File: src/rtl/cmp_pkg.sv
`default_nettype none
// ============================================================================
// Module  : cmp_pkg
// Purpose : Shared types, defaults and helpers for the comparator feeder.
// Revision: 1.0 - initial release
// ============================================================================
package cmp_pkg;

    localparam int CMP_DATA_W = 4;

    typedef enum logic [1:0] {
        IDLE = 2'd0,
        SEND = 2'd1,
        WAIT = 2'd2,
        RESP = 2'd3
    } cmp_state_e;

    function automatic int clog2(input int value);
        int r;
        r = 0;
        while ((1 << r) < value) begin
            r = r + 1;
        end
        return r;
    endfunction

endpackage
`default_nettype wire

File: src/rtl/cmp_feeder_if.sv
`default_nettype none
// ============================================================================
// Module  : cmp_feeder_if
// Purpose : Window intake, comparator operand/result and upstream result bus.
// Revision: 1.0 - initial release
// ============================================================================
interface cmp_feeder_if
    import cmp_pkg::*;
#(
    parameter int DATA_W = CMP_DATA_W,
    parameter int WIN    = 4
) ();

    logic                    win_valid;
    logic                    win_ready;
    logic [WIN*DATA_W-1:0]   win_data;

    logic [DATA_W-1:0]       cmp_in_a;
    logic                    cmp_in_valid;
    logic                    cmp_in_first;
    logic                    cmp_in_last;
    logic                    cmp_res_valid;
    logic [DATA_W-1:0]       cmp_res;

    logic                    res_valid;
    logic                    res_ready;
    logic [DATA_W-1:0]       res_data;
    logic                    res_err;

    // The feeder is the initiator towards the comparator.
    modport master (
        input  win_valid, win_data, cmp_res_valid, cmp_res, res_ready,
        output win_ready, cmp_in_a, cmp_in_valid, cmp_in_first, cmp_in_last,
               res_valid, res_data, res_err
    );

    modport slave (
        output win_valid, win_data, cmp_res_valid, cmp_res, res_ready,
        input  win_ready, cmp_in_a, cmp_in_valid, cmp_in_first, cmp_in_last,
               res_valid, res_data, res_err
    );

endinterface
`default_nettype wire

File: src/rtl/cmp_win_shift.sv
`default_nettype none
// ============================================================================
// Module  : cmp_win_shift
// Purpose : Parallel-load window register shifting one element per step,
//           element 0 (LSBs) presented first.
// Revision: 1.0 - initial release
// ============================================================================
module cmp_win_shift #(
    parameter int DATA_W = 4,
    parameter int WIN    = 4
) (
    input  wire logic                  clk,
    input  wire logic                  rst,
    input  wire logic                  load_i,
    input  wire logic                  shift_i,
    input  wire logic [WIN*DATA_W-1:0] data_i,
    output logic      [DATA_W-1:0]     elem_o
);

    logic [WIN*DATA_W-1:0] shreg_q;

    always_ff @(posedge clk) begin
        if (rst) begin
            shreg_q <= '0;
        end else if (load_i) begin
            shreg_q <= data_i;
        end else if (shift_i) begin
            shreg_q <= {{DATA_W{1'b0}}, shreg_q[WIN*DATA_W-1:DATA_W]};
        end
    end

    assign elem_o = shreg_q[DATA_W-1:0];

endmodule
`default_nettype wire

File: src/rtl/cmp_feeder.sv
`default_nettype none
// ============================================================================
// Module  : cmp_feeder
// Purpose : Serialises one operand window to the comparator, waits (with
//           timeout) for its result and returns it upstream.
// Revision: 1.0 - initial release
// ============================================================================
module cmp_feeder
    import cmp_pkg::*;
#(
    parameter int DATA_W  = CMP_DATA_W,
    parameter int WIN     = 4,
    parameter int TIMEOUT = 16
) (
    input  wire logic    clk,
    input  wire logic    rst,
    cmp_feeder_if.master bus,
    output logic         busy
);

    localparam int CNT_W = clog2(WIN);
    localparam int TMR_W = clog2(TIMEOUT);
    localparam logic [CNT_W-1:0] LAST_IDX = CNT_W'(WIN - 1);
    localparam logic [TMR_W-1:0] TMR_LAST = TMR_W'(TIMEOUT - 1);

    cmp_state_e          state_q;
    logic [CNT_W-1:0]    elem_cnt_q;
    logic [TMR_W-1:0]    timer_q;
    logic [DATA_W-1:0]   res_data_q;
    logic                res_err_q;
    logic [DATA_W-1:0]   elem;
    logic                win_accept;
    logic                sending;

    assign bus.win_ready = (state_q == IDLE) && !rst;
    assign win_accept    = bus.win_valid && bus.win_ready;
    assign sending       = (state_q == SEND);

    cmp_win_shift #(
        .DATA_W (DATA_W),
        .WIN    (WIN)
    ) u_shift (
        .clk     (clk),
        .rst     (rst),
        .load_i  (win_accept),
        .shift_i (sending),
        .data_i  (bus.win_data),
        .elem_o  (elem)
    );

    always_ff @(posedge clk) begin
        if (rst) begin
            state_q    <= IDLE;
            elem_cnt_q <= '0;
            timer_q    <= '0;
            res_data_q <= '0;
            res_err_q  <= 1'b0;
        end else begin
            case (state_q)
                IDLE: begin
                    if (win_accept) begin
                        elem_cnt_q <= '0;
                        state_q    <= SEND;
                    end
                end
                SEND: begin
                    if (elem_cnt_q == LAST_IDX) begin
                        elem_cnt_q <= '0;
                        timer_q    <= '0;
                        // A zero-latency comparator answers during the last element.
                        if (bus.cmp_res_valid) begin
                            res_data_q <= bus.cmp_res;
                            res_err_q  <= 1'b0;
                            state_q    <= RESP;
                        end else begin
                            state_q    <= WAIT;
                        end
                    end else begin
                        elem_cnt_q <= elem_cnt_q + 1'b1;
                    end
                end
                WAIT: begin
                    if (bus.cmp_res_valid) begin
                        res_data_q <= bus.cmp_res;
                        res_err_q  <= 1'b0;
                        state_q    <= RESP;
                    end else if (timer_q == TMR_LAST) begin
                        res_data_q <= '0;
                        res_err_q  <= 1'b1;
                        state_q    <= RESP;
                    end else begin
                        timer_q    <= timer_q + 1'b1;
                    end
                end
                RESP: begin
                    if (bus.res_ready) begin
                        state_q <= IDLE;
                    end
                end
                default: state_q <= IDLE;
            endcase
        end
    end

    assign bus.cmp_in_valid = sending;
    assign bus.cmp_in_a     = sending ? elem : '0;
    assign bus.cmp_in_first = sending && (elem_cnt_q == '0);
    assign bus.cmp_in_last  = sending && (elem_cnt_q == LAST_IDX);

    assign bus.res_valid    = (state_q == RESP);
    assign bus.res_data     = res_data_q;
    assign bus.res_err      = res_err_q;
    assign busy             = (state_q != IDLE);

endmodule
`default_nettype wire

File: src/flat_wrapper.sv
// flat-port wrapper written by rule: the top's interface ports become plain ports
module cmp_feeder_flat import cmp_pkg::*;
#(
    parameter int DATA_W  = CMP_DATA_W,
    parameter int WIN     = 4,
    parameter int TIMEOUT = 16
)
  (clk, rst, busy, bus_win_valid, bus_win_data, bus_cmp_res_valid, bus_cmp_res, bus_res_ready, bus_win_ready, bus_cmp_in_a, bus_cmp_in_valid, bus_cmp_in_first, bus_cmp_in_last, bus_res_valid, bus_res_data, bus_res_err);
  cmp_feeder_if #(.DATA_W(DATA_W), .WIN(WIN)) bus_i ();
  input  wire logic clk;
  input  wire logic rst;
  output logic busy;
  input wire logic [$bits(bus_i.win_valid)-1:0] bus_win_valid;
  input wire logic [$bits(bus_i.win_data)-1:0] bus_win_data;
  input wire logic [$bits(bus_i.cmp_res_valid)-1:0] bus_cmp_res_valid;
  input wire logic [$bits(bus_i.cmp_res)-1:0] bus_cmp_res;
  input wire logic [$bits(bus_i.res_ready)-1:0] bus_res_ready;
  output wire logic [$bits(bus_i.win_ready)-1:0] bus_win_ready;
  output wire logic [$bits(bus_i.cmp_in_a)-1:0] bus_cmp_in_a;
  output wire logic [$bits(bus_i.cmp_in_valid)-1:0] bus_cmp_in_valid;
  output wire logic [$bits(bus_i.cmp_in_first)-1:0] bus_cmp_in_first;
  output wire logic [$bits(bus_i.cmp_in_last)-1:0] bus_cmp_in_last;
  output wire logic [$bits(bus_i.res_valid)-1:0] bus_res_valid;
  output wire logic [$bits(bus_i.res_data)-1:0] bus_res_data;
  output wire logic [$bits(bus_i.res_err)-1:0] bus_res_err;
  assign bus_i.win_valid = bus_win_valid;
  assign bus_i.win_data = bus_win_data;
  assign bus_i.cmp_res_valid = bus_cmp_res_valid;
  assign bus_i.cmp_res = bus_cmp_res;
  assign bus_i.res_ready = bus_res_ready;
  assign bus_win_ready = bus_i.win_ready;
  assign bus_cmp_in_a = bus_i.cmp_in_a;
  assign bus_cmp_in_valid = bus_i.cmp_in_valid;
  assign bus_cmp_in_first = bus_i.cmp_in_first;
  assign bus_cmp_in_last = bus_i.cmp_in_last;
  assign bus_res_valid = bus_i.res_valid;
  assign bus_res_data = bus_i.res_data;
  assign bus_res_err = bus_i.res_err;
  cmp_feeder #(.DATA_W(DATA_W), .WIN(WIN), .TIMEOUT(TIMEOUT)) u_core (.clk(clk), .rst(rst), .bus(bus_i), .busy(busy));
endmodule
File: config.mk
export PLATFORM = ihp-sg13g2
export DESIGN_NAME = cmp_feeder_flat
export DESIGN_NICKNAME = d
export VERILOG_FILES = /design/src/rtl/cmp_pkg.sv /design/src/rtl/cmp_feeder_if.sv /design/src/rtl/cmp_win_shift.sv /design/src/rtl/cmp_feeder.sv /design/src/flat_wrapper.sv
export SDC_FILE = /design/constraint.sdc
export NUM_CORES = 1
export LEC_CHECK = 0
export ABC_AREA = 1
export BUFFER_PORTS_ARGS = -buffer_cell sg13g2_buf_2
export CAP_MARGIN = 40
export CORE_ASPECT_RATIO = 0.8
export CORE_MARGIN = 25
export CORE_UTILIZATION = 54
export CTS_BUF_LIST = sg13g2_buf_8 sg13g2_buf_16
export DETAILED_ROUTE_END_ITERATION = 8
export MAX_ROUTING_LAYER = Metal4
export PLACE_DENSITY = 0.81
export SETUP_SLACK_MARGIN = 0.4
export SLEW_MARGIN = 0
export SYNTH_ARGS = -nofsm -noshare
export SYNTH_HDL_FRONTEND = slang
export SYNTH_SLANG_ARGS = --single-unit
File: constraint.sdc
create_clock -name clk -period 1.2 [get_ports clk]
set_input_delay 0.24 -clock clk [delete_from_list [all_inputs] [get_ports clk]]
set_output_delay 0.24 -clock clk [all_outputs]
set_load 0.01 [all_outputs]
* Word-level counts from Yosys, hierarchy flattened
Index checks and enable logic that the tools add are counted.
** Cells by class
- Muxes and demuxes :: 27
- Eq/ne operators :: 12
- $add $sub $neg :: 2
- Reduce and logical (&&, ||, !) cells :: 15
** Operator list (number)
- 16-bit 2-to-1 mux :: 2
- 4-bit 2-to-1 mux :: 8
- 4-bit one-hot mux with 2 select lines :: 2
- 2-bit 2-to-1 mux :: 7
- 2-bit inequality test (second input constant) :: 6
- 4-bit AND reduction :: 3
- 2-bit one-hot mux with 4 select lines :: 1
- 2-bit nonzero test :: 4
- 2-bit == test (second input constant) :: 3
- 1-bit 2-to-1 mux :: 5
- 4-bit by 1-bit adder with 4-bit output (second input constant) :: 1
- 4-bit == test (second input constant) :: 1
- 1-bit logical AND :: 4
- 2-bit logical NOT :: 2
- 2-bit one-hot mux with 2 select lines :: 1
- 3-bit by 2-bit inequality test with 1-bit output (second input constant) :: 1
- 2-bit by 1-bit adder with 2-bit output (second input constant) :: 1
- 2-bit by 1-bit == test with 1-bit output (second input constant) :: 1
- 1-bit one-hot mux with 2 select lines :: 1
- 2-bit AND reduction :: 1
- 1-bit logical NOT :: 1
** Word-level totals
- Logic and storage cells :: 62
- Output and inout port bits :: 15
- Bits of input ports :: 25
- Flip-flop bits (word level) :: 29

* Longest topological paths before layout
Gate-level depths: netlist of run 1.
- Depth in word-level cells :: 5
- Depth in mapped cells :: 8
- Gate-level depth less buffers :: 8

* Cells and area by module
From an unflattened synthesis of run 1, not the netlist that was laid out.
** Unflattened totals
- Cell total of the unflattened synthesis :: 226
- Area, all modules :: 3115.2 sq um
** Modules (own cells, without submodules)
- cmp_win_shift :: cells each 110, area an instance 1641.9 sq um, seq. area each 783.8 sq um, instances 1
- cmp_feeder :: cells each 116, area an instance 1473.3 sq um, seq. area each 636.9 sq um, instances 1

* Worst setup path after synthesis of run 1
OpenSTA, ideal clock, no wires.
- Path kind :: register -> register
- From :: register u_core.state_q[0]
- To :: register u_core.res_data_q[0], in the netlist u_core.bus.res_data[0]
- Buffers on the path :: 0
- Data arrival time :: 0.799 ns
- Path slack :: 0.284 ns
- Cell stages (with the launch flop) :: 9
- Library setup time :: 0.118 ns
- Cell sequence :: dfrbpq_1 > inv_4 > nor2_2 > nand2_2 > nand2_2 > nand2_2 > nand2_2 > nand2_1 > nor2b_1
** On the way
- Cells in the longest elaborated chain, start to end :: 3
- Elaborated cells between the ends (all ways) :: 8
- Those cells by class :: eq/ne (5); mux (1); reduce/logical (2)
** RTL lines
- start: declaration :: RTL line cmp_feeder.sv:26 : cmp_state_e state_q;
- start signal: assignment :: RTL line cmp_feeder.sv:53 : state_q <= IDLE;
- start signal: assignment :: RTL line cmp_feeder.sv:63 : state_q <= SEND;
- start signal: assignment :: RTL line cmp_feeder.sv:74 : state_q <= RESP;
- 2-bit by 1-bit == test with 1-bit output (*)
- named net bus_cmp_in_valid :: RTL line flat_wrapper.sv:20 : output wire logic [$bits(bus_i.cmp_in_valid)-1:0] bus_cmp_in_valid;
- 2-bit inequality test (no line) / 2-bit nonzero test (equally long branches)
- 4-bit AND reduction (no line)
- end signal: assignment :: RTL line cmp_feeder.sv:72 : res_data_q <= bus.cmp_res;
- end signal: assignment :: RTL line cmp_feeder.sv:84 : res_data_q <= bus.cmp_res;
- end: declaration :: RTL line cmp_feeder.sv:29 : logic [DATA_W-1:0] res_data_q;
Mark *: on every way through the listed nets, which the timed path passes. The rest lies on a longest branch.
A chain may end at the register's enable or synchronous reset.

* Worst setup path in the final report of run 1
- From :: register u_core.state_q[1]
- To :: output port bus_cmp_in_valid
** On the way
- Cells in the longest elaborated chain, start to end :: 1
** RTL lines
- 2-bit by 1-bit == test with 1-bit output :: RTL line cmp_feeder.sv:37 : assign sending = (state_q == SEND);
- end: declaration :: RTL line flat_wrapper.sv:20
Every way passes these cells.

==> results of run 1 <==
==> through the flow <==
step           cells  cell area (um^2)   util  hold WS, ns
2_1_floorplan    228              3220      -        0.266
3_3_place_gp     273              3530  0.719        0.280
3_5_place_dp     273              3530  0.719        0.284
4_1_cts          307              4180  0.852        0.248
5_1_grt          320              4450  0.908        0.241
6_report         320              4450  0.908        0.250
==> registers in the layout, indices dropped and copies added (netlist names) <==
register                cells
u_core.bus.res_data         4
u_core.bus.res_err          1
u_core.u_shift.shreg_q     16
u_core.elem_cnt_q           2
u_core.state_q              2
u_core.timer_q              4
==> critical path, stage by stage (launching register included) <==
cell and delay [ns]:
dfrbpq_2 0.22, nor2_2 0.17, buf_1 0.12, buf_1 0.08
buf_2 0.09
==> metal layers <==
metal,up-vias,part of all wire,track usage,wire length [um]
Metal4,0,0.11,0.00176,986
Metal5,-,0,-,0
Metal3,114,0.38,0.0956,3300
Metal1,883,-,-,-
Metal2,820,0.50,0.173,4290
==> power groups by stage <==
stage / clock (mW) / combinational (mW) / sequential, mW
6_report: 0.877 / 1.56 / 1.84
3_3_place_gp: 0 / 0.894 / 1.82
3_5_place_dp: 0 / 0.916 / 1.83
4_1_cts: 0.874 / 1.23 / 1.81
5_1_grt: 0.938 / 1.68 / 1.86
2_1_floorplan: 0 / 0.726 / 1.79
==> worst min-delay path by stage <==
stage	end	slack, ns	cells after the start	start
2_1_floorplan	u_core.timer_q[0]	0.27	1	u_core.timer_q[0]
3_3_place_gp	u_core.timer_q[0]	0.28	1	u_core.timer_q[0]
3_5_place_dp	u_core.timer_q[0]	0.28	1	u_core.timer_q[0]
4_1_cts	u_core.u_shift.shreg_q[12]	0.25	3	bus_win_data[12]
5_1_grt	u_core.u_shift.shreg_q[12]	0.24	3	bus_win_data[12]
6_report	u_core.u_shift.shreg_q[12]	0.25	3	bus_win_data[12]
==> synth_stat cells, drive strengths merged <==
| cell | count |
|---|---|
| nand3b | 1 |
| o21ai | 19 |
| nor2b | 18 |
| inv | 20 |
| dfrbpq | 29 |
| tiehi | 1 |
| nand3 | 11 |
| nand2 | 41 |
| nor2 | 9 |
| buf | 8 |
| nand2b | 7 |
| a21oi | 33 |
| nor3 | 3 |
==> what timing repair did <==
item	CTS	global route
hold buffers	0	0
gates resized for setup	39	37
pin swaps	11	19
setup endpoints to repair	39	39
setup buffers	18	13
==> cell families after synthesis <==
logic type,Yosys count
flops,29
compound gates,52
simple gates,90
buf+inv,28
other cells,1
==> final cells by class <==
type | instances | area share
repair buffers | 84 | 0.219
clock inverters | 7 | 0.00855
flip-flops and latches | 29 | 0.321
clock buffers | 9 | 0.0477
tie cells | 29 | 0.0473
multi-input cells | 142 | 0.318
inverters | 20 | 0.0383
==> run metrics, run 1 <==
status=finished clean; sequential area share after synthesis=0.489; Port-buffer cells=39; Setup-failing EPs final=0; I/O pins=40; largest family of logic cells by synthesized area=simple AND/OR/NAND/NOR gates; GRT overflow=0; simple-gate share of the synthesized area=0.268; Mapped Area=0.00290 mm^2; Layout area overhead=53.3%; number of diodes=0; Max Slew Vio Count=0; most frequent cells in the layout=buf_2 (40), tiehi (29), buf_1 (27); RSZ-0062 raised after global routing=true; crit path setup slack, layout=0.107 ns; Final Power=4.28 mW; XOR/XNOR Fraction of Synth Area=0; Critical Path Sink Type=primary output; Synth top area share=0.489; Psw=1.27 mW; share of cells above drive strength 1=0.409; post-synthesis register bit count=29; relative slew slack=0.922; NumNets Final=340; CTS Root Cell=buf_8; Pint=3.01 mW; Peak VDD IR=0.0148 V; initial antenna violation count=0; clock network power share=0.205; Post-Syn Area per Cell=14.5 um^2; Synth area leader=dfrbpq_1; Sequential Power Share=0.430; switching fraction of total power=0.298; drt drc=0; Synth Instances=200; Initial Util=0.592; Req. time, crit path=0.96 ns; die area=0.0153 mm^2; Routed WL=8580 um; fillers=128; leakage=77.2 nW; clock tree buffer depth=2; largest net degree at the start of global routing=9; crit path max fanout=5; final clock period utilization by the worst path=0.911; f_max=0.915 GHz; DR vias=1,817; Inserted Clock Buffers=9; remaining antenna violation count=0; max-fanout violation count=0; Startpoint Class=register; global-route wire length before repair=11,100 um; Area contributors post-synth=dfrbpq_1 (49%), a21oi_1 (10%), nand2_1 (8.2%); Die Ht=116 um; Warnings, synthesis=1; Final Hold Viols=0; Core Region=0.00491 mm^2; Worst Hold Class=primary input to register; reg-to-reg endpoint=u_core.bus.res_data[3]; area of the multi-input gates=0.00142 mm^2; Clock Pin Slew Worst Setup and Hold Paths=0.03 ns; Vias/cell=5.68; Tap Count=0; H-Tree Depth=3; multiplexer share of the synthesized area=0; R2R Setup Slk=0.12 ns; Compound-Gate Fraction of Synth Area=0.162; Pwr per Cell Area=961 mW/mm^2; count of cell types in the netlist=22; Worst Skew=0.00638 ns; R2R Path Start=u_core.state_q[1]; pre-CTS setup slack=0.103 ns; CP Capture Point=bus_cmp_in_valid; max-cap violations=0; routed length per instance=26.8 um; total track usage=0.0906; critical path class=register to primary output; FF/Latch Area=0.00143 mm^2; Combinational Power Share=0.365; DRT iter0 DRCs=153; worst reg2reg path depth=9; Die W=132 um; Least-Margin Pin Slew=0.194 ns; vias in the first global route=1,667; CTS tree=done; HPWL after DPL=4380 um; GP Congestion=0.635; final setup TNS=0 ns; commonest non-fill, non-tap cell in the layout=buf_2; Worst EP arrival=0.85 ns; drt first pass iters=4; Clock Sinks=29; Site Rows=16; worst-skew pair later-pin latency=0.17 ns; post-layout minimum cycle time=1.09 ns; Worst setup startpoint=u_core.state_q[1]
Note: power is estimated with default switching activity, not from simulation.
==> run 2: changes to the inputs <==
--- a/config.mk
+++ b/config.mk
@@ -15,6 +15,7 @@
 export DETAILED_ROUTE_END_ITERATION = 8
 export MAX_ROUTING_LAYER = Metal4
 export PLACE_DENSITY = 0.81
+export RECOVER_POWER = 50
 export SETUP_SLACK_MARGIN = 0.4
 export SLEW_MARGIN = 0
 export SYNTH_ARGS = -nofsm -noshare
==> run 2 against run 1 <==
Clock power hardly changed. Routed wire length down 0.49%. Critical path depth unchanged. Flip-flop and latch count is the same. Combinational power shrank 3%. Utilization fell by 0.85 points. Non-clock buffer count did not move. Hold slack hardly changed. Sequential power about the same.
==> run metrics, run 2 (synthesis results as in run 1) <==
most frequent cells in the layout=buf_1 (35), buf_2 (33), tiehi (29); Worst Hold Class=primary input to register; CTS Root Cell=buf_8; largest net degree at the start of global routing=9 (unchanged); post-layout minimum cycle time=1.09 ns (-0.000633 ns); area of the multi-input gates=0.00140 mm^2 (-0.90%); Pwr per Cell Area=958 mW/mm^2 (-0.34%); Routed WL=8530 um (-0.49%); WHS=0.250 ns (+0.000215 ns); final setup TNS=0 ns (unchanged); fillers=140 (+9.4%); CP max stage delay=0.22 ns (about the same); most flop-heavy register=u_core.u_shift.shreg_q; worst path bufs/invs=3 (unchanged); NumNets Final=340 (unchanged); Worst Skew=0.00690 ns (+0.000522 ns); Site Rows=16 (unchanged); Metal2 WL=4210 um (-1.7%); drt first pass iters=4 (unchanged); Layout area overhead=51.9%; final std cells w/o fill=320 (unchanged); die area=0.0153 mm^2 (unchanged); Least-Margin Pin Slew=0.181 ns (-0.0139 ns); worst-skew pair later-pin latency=0.17 ns (about the same); f_max=0.916 GHz (about the same); Die W=132 um (unchanged); relative slew slack=0.928 (+0.00553); number of diodes=0 (unchanged); Die Ht=116 um (unchanged); Max Slew Vio Count=0 (unchanged); I/O pins=40 (unchanged); max-cap violations=0 (unchanged); leakage=76.5 nW (-0.97%); share of cells above drive strength 1=0.375 (-0.0344); drt drc=0 (unchanged); remaining antenna violation count=0 (unchanged); post-route core utilization=0.899 (-0.00851); total track usage=0.0906 (unchanged); Metal3 wire len=3270 um (-1.1%); H-Tree Depth=3 (unchanged); Inserted Clock Buffers=9 (unchanged); critical path class=register to primary output; Vias/cell=5.70 (+0.44%); Setup-failing EPs final=0 (unchanged); crit path max fanout=5 (unchanged); GRT overflow=0 (unchanged); Worst EP arrival=0.85 ns (about the same); CP Cell Sequence=nor2_2 > buf_1 > buf_1 > buf_2; pre-CTS setup slack=0.103 ns (unchanged); final clock period utilization by the worst path=0.910 (about the same); max-fanout violation count=0 (unchanged); Worst path top cell family by delay=buffers and inverters; GP Congestion=0.635 (unchanged); global-route wire length before repair=11,100 um (unchanged); Port-buffer cells=39 (unchanged); DR vias=1,825 (+0.44%); Clock Sinks=29 (unchanged); Final Power=4.23 mW (-1.3%); most frequent CP cell=buf_1; RSZ-0062 raised after global routing=true; Startpoint Class=register; Tap Count=0 (unchanged); DP Cell Count=273 (unchanged); Req. time, crit path=0.96 ns (about the same); initial antenna violation count=0 (unchanged); HPWL after DPL=4380 um (unchanged); vias in the first global route=1,667 (unchanged); routed wl Metal4=1060 um (+7.0%); Peak VDD IR=0.0148 V (+0.34%); commonest non-fill, non-tap cell in the layout=buf_1; routed length per instance=26.7 um (-0.49%); status=finished clean; Core Region=0.00491 mm^2 (unchanged); Critical Path Sink Type=primary output; Clock Pin Slew Worst Setup and Hold Paths=0.03 ns (about the same); DP Area=0.00353 mm^2 (unchanged); Final Hold Viols=0 (unchanged); crit path setup slack, layout=0.108 ns (+0.000633 ns); Crit-path slowest cell=dfrbpq_2; Initial Util=0.592 (unchanged); CTS tree=done; DRT iter0 DRCs=129 (-16%); max reg flops=16 (unchanged); FF/Latch Area=0.00143 mm^2 (unchanged); clock tree buffer depth=2 (unchanged); Finished Cell Area=0.00441 mm^2 (-0.94%)
[run 2: where the power goes]
part           internal [mW]  switching [mW]
Sequential              1.69           0.145
Clock                  0.567           0.313
Combinational          0.706           0.804
Total                   2.96            1.26
[run 2: path summary, 6_finish.rpt]
path | slack, ns | cells past startpoint | start | end
setup / recovery | 0.11 | 4 | u_core.state_q[1] | bus_cmp_in_valid
hold / removal | 0.25 | 3 | bus_win_data[12] | u_core.u_shift.shreg_q[12]
setup reg to reg | 0.11 | 8 | u_core.state_q[1] | u_core.timer_q[0]
hold reg to reg | 0.29 | 2 | u_core.timer_q[3] | u_core.timer_q[3]
[run 2: tightest hold or removal path, cell delays in order]
cell     delay (ns)
buf_2          0.06
nand2_2        0.04
a21oi_2        0.04
[run 2: metal layers]
layer,global-route usage,share of wire,vias up
Metal5,-,0,-
Metal4,0.00176,0.12,0
Metal3,0.0956,0.38,119
Metal2,0.173,0.49,822
Metal1,-,-,884
[run 2: cell type report]
class / instances / share of cell area
clock buffer: 9 / 0.0481
tie: 29 / 0.0477
inverter: 20 / 0.0387
multi-input combinational: 142 / 0.318
timing repair buffer: 84 / 0.215
sequential: 29 / 0.324
clock inverter: 7 / 0.00863
[run 2: what timing repair did]
action                                  CTS  global route
endpoints found under the setup margin   39            39
pin swaps                                11            19
gates cloned                              0             0
setup buffers                            18            13
hold buffers                              0             0
gates resized for setup                  39            37
==> run 3: changes to the inputs <==
--- a/config.mk
+++ b/config.mk
@@ -8,14 +8,15 @@
 export ABC_AREA = 1
 export BUFFER_PORTS_ARGS = -buffer_cell sg13g2_buf_2
 export CAP_MARGIN = 40
+export CELL_PAD_IN_SITES_DETAIL_PLACEMENT = 0
+export CELL_PAD_IN_SITES_GLOBAL_PLACEMENT = 1
 export CORE_ASPECT_RATIO = 0.8
 export CORE_MARGIN = 25
-export CORE_UTILIZATION = 54
+export CORE_UTILIZATION = 42
 export CTS_BUF_LIST = sg13g2_buf_8 sg13g2_buf_16
 export DETAILED_ROUTE_END_ITERATION = 8
 export MAX_ROUTING_LAYER = Metal4
-export PLACE_DENSITY = 0.81
-export RECOVER_POWER = 50
+export PLACE_DENSITY_LB_ADDON = 0.1
 export SETUP_SLACK_MARGIN = 0.4
 export SLEW_MARGIN = 0
 export SYNTH_ARGS = -nofsm -noshare
==> run 3 against run 2 <==
Die area grew 17%. Clock power is 2.4% lower. Count of clock-buffer cells in the layout unchanged. Flip-flop and latch count did not move. Non-clock buffer count shrank 6.
==> run metrics, run 3 (synthesis results as in run 1) <==
status=finished clean; Worst Hold Class=primary input to register; number of diodes=0 (unchanged); die area=0.0178 mm^2 (+17%); Worst EP arrival=1.05 ns (+0.20 ns); most flop-heavy register=u_core.u_shift.shreg_q; Final Power=3.96 mW (-6.4%); Tap Count=0 (unchanged); Clock Sinks=29 (unchanged); Worst Skew=0.00389 ns (-0.00301 ns); Metal2 WL=3290 um (-22%); Final Hold Viols=0 (unchanged); remaining antenna violation count=0 (unchanged); Routed WL=6120 um (-28%); share of cells above drive strength 1=0.375 (unchanged); hold_buf cts=0 (unchanged); Critical Path Sink Type=register; I/O pins=40 (unchanged); max reg flops=16 (unchanged); Layout area overhead=44.4%; post-route core utilization=0.634 (-0.266); total track usage=0.0680 (-0.0226); largest net degree at the start of global routing=9 (unchanged); final setup TNS=0 ns (unchanged); final clock period utilization by the worst path=0.834 (-0.0758); initial antenna violation count=0 (unchanged); f_max=0.999 GHz (+9.1%); HPWL after DPL=4420 um (+0.78%); drt first pass iters=4 (unchanged); Core Region=0.00662 mm^2 (+35%); WHS=0.248 ns (-0.00199 ns); crit path max fanout=5 (unchanged); GP Congestion=0.612 (-3.6%); worst-skew pair later-pin latency=0.17 ns (about the same); Peak VDD IR=0.00535 V (-64%); most frequent cells in the layout=buf_2 (45), tiehi (29), a21oi_1 (24), dfrbpq_1 (24), nand2_1 (23); Top Metal Used=Metal4; H-Tree Depth=3 (unchanged); Die W=143 um (+8.3%); Vias/cell=4.87 (-15%); RSZ-0062 raised after global routing=true; CTS Root Cell=buf_8; clock tree buffer depth=2 (unchanged); relative slew slack=0.927 (about the same); Req. time, crit path=1.25 ns (+0.29 ns); Clock Pin Slew Worst Setup and Hold Paths=0.03 ns (about the same); Least-Margin Pin Slew=0.182 ns (+0.00162 ns); Port-buffer cells=39 (unchanged); DRT iter0 DRCs=71 (-45%); vias in the first global route=1,639 (-1.7%); leakage=177 nW (+130%); routed length per instance=19.6 um (-26%); GRT overflow=0 (unchanged); max-fanout violation count=0 (unchanged); max-cap violations=0 (unchanged); DR vias=1,520 (-17%); drt drc=0 (unchanged); Pwr per Cell Area=943 mW/mm^2 (-1.5%); Max Slew Vio Count=0 (unchanged); Setup-failing EPs final=0 (unchanged); Initial Util=0.439 (-0.153); critical path class=register to register; NumNets Final=334 (-1.8%); global-route wire length before repair=9430 um (-15%); commonest non-fill, non-tap cell in the layout=buf_2; Inserted Clock Buffers=9 (unchanged); Metal3 wire len=2730 um (-16%); DP Cell Count=273 (unchanged); CTS tree=done; routed wl Metal4=97 um (-91%); Startpoint Class=register; Site Rows=19 (+3); post-layout minimum cycle time=1.00 ns (-0.0909 ns); final std cells w/o fill=312 (-2.5%); Die Ht=124 um (+7.6%)
-- run 3: cell types whose count changed in the layout (fill, tap and decap cells not counted), sizes merged --
cell	delta
inv	-2
buf	-6
-- run 3: report_power, final --
part	internal (mW)	switching [mW]
clock network	0.561	0.298
registers	1.69	0.113
logic	0.652	0.642
-- run 3: final cells by class --
class	count	area [um^2]
Clock buffer	9	212
Tie cell	29	210
Fill cell	371	2420
Multi-Input combinational cell	142	1360
Sequential cell	29	1430
Timing Repair Buffer	78	800
Clock inverter	5	27.2
Inverter	20	156
-- run 3: stage by stage --
stage               setup WS, ns  instance area, um^2
finish                     0.199                 4190
global route               0.109                 4190
CTS                        0.191                 4120
detailed placement         0.120                 3510
global placement           0.140                 3510
floorplan                  0.331                 3220
-- run 3: final timing paths --
kind / startpoint / end / slack (ns) / depth (start not counted)
setup / recovery: u_core.state_q[1] / u_core.u_shift.shreg_q[6] / 0.20 / 8
hold reg to reg: u_core.timer_q[3] / u_core.timer_q[3] / 0.29 / 2
setup reg to reg: u_core.state_q[1] / u_core.u_shift.shreg_q[6] / 0.20 / 8
hold / removal: bus_win_data[13] / u_core.u_shift.shreg_q[13] / 0.25 / 3
-- run 3: layer usage --
layer | up-vias | GRT usage
Metal1 | 864 | -
Metal2 | 646 | 0.119
Metal3 | 10 | 0.0814
Metal4 | 0 | 0
Metal5 | - | -
-- run 3: timing repair --
item                                    4_1_cts  5_1_grt
pin swaps                                    16        7
setup buffers                                24        1
gates resized for setup                      31       21
endpoints found under the setup margin       39       39
-- run 3: critical path: stages, from the launching register on --
cell      delay, ns
dfrbpq_2       0.20
buf_1          0.09
nor2_2         0.10
nand3_1        0.10
buf_4          0.12
buf_8          0.09
nor2b_1        0.06
a21oi_1        0.05
a21oi_1        0.07
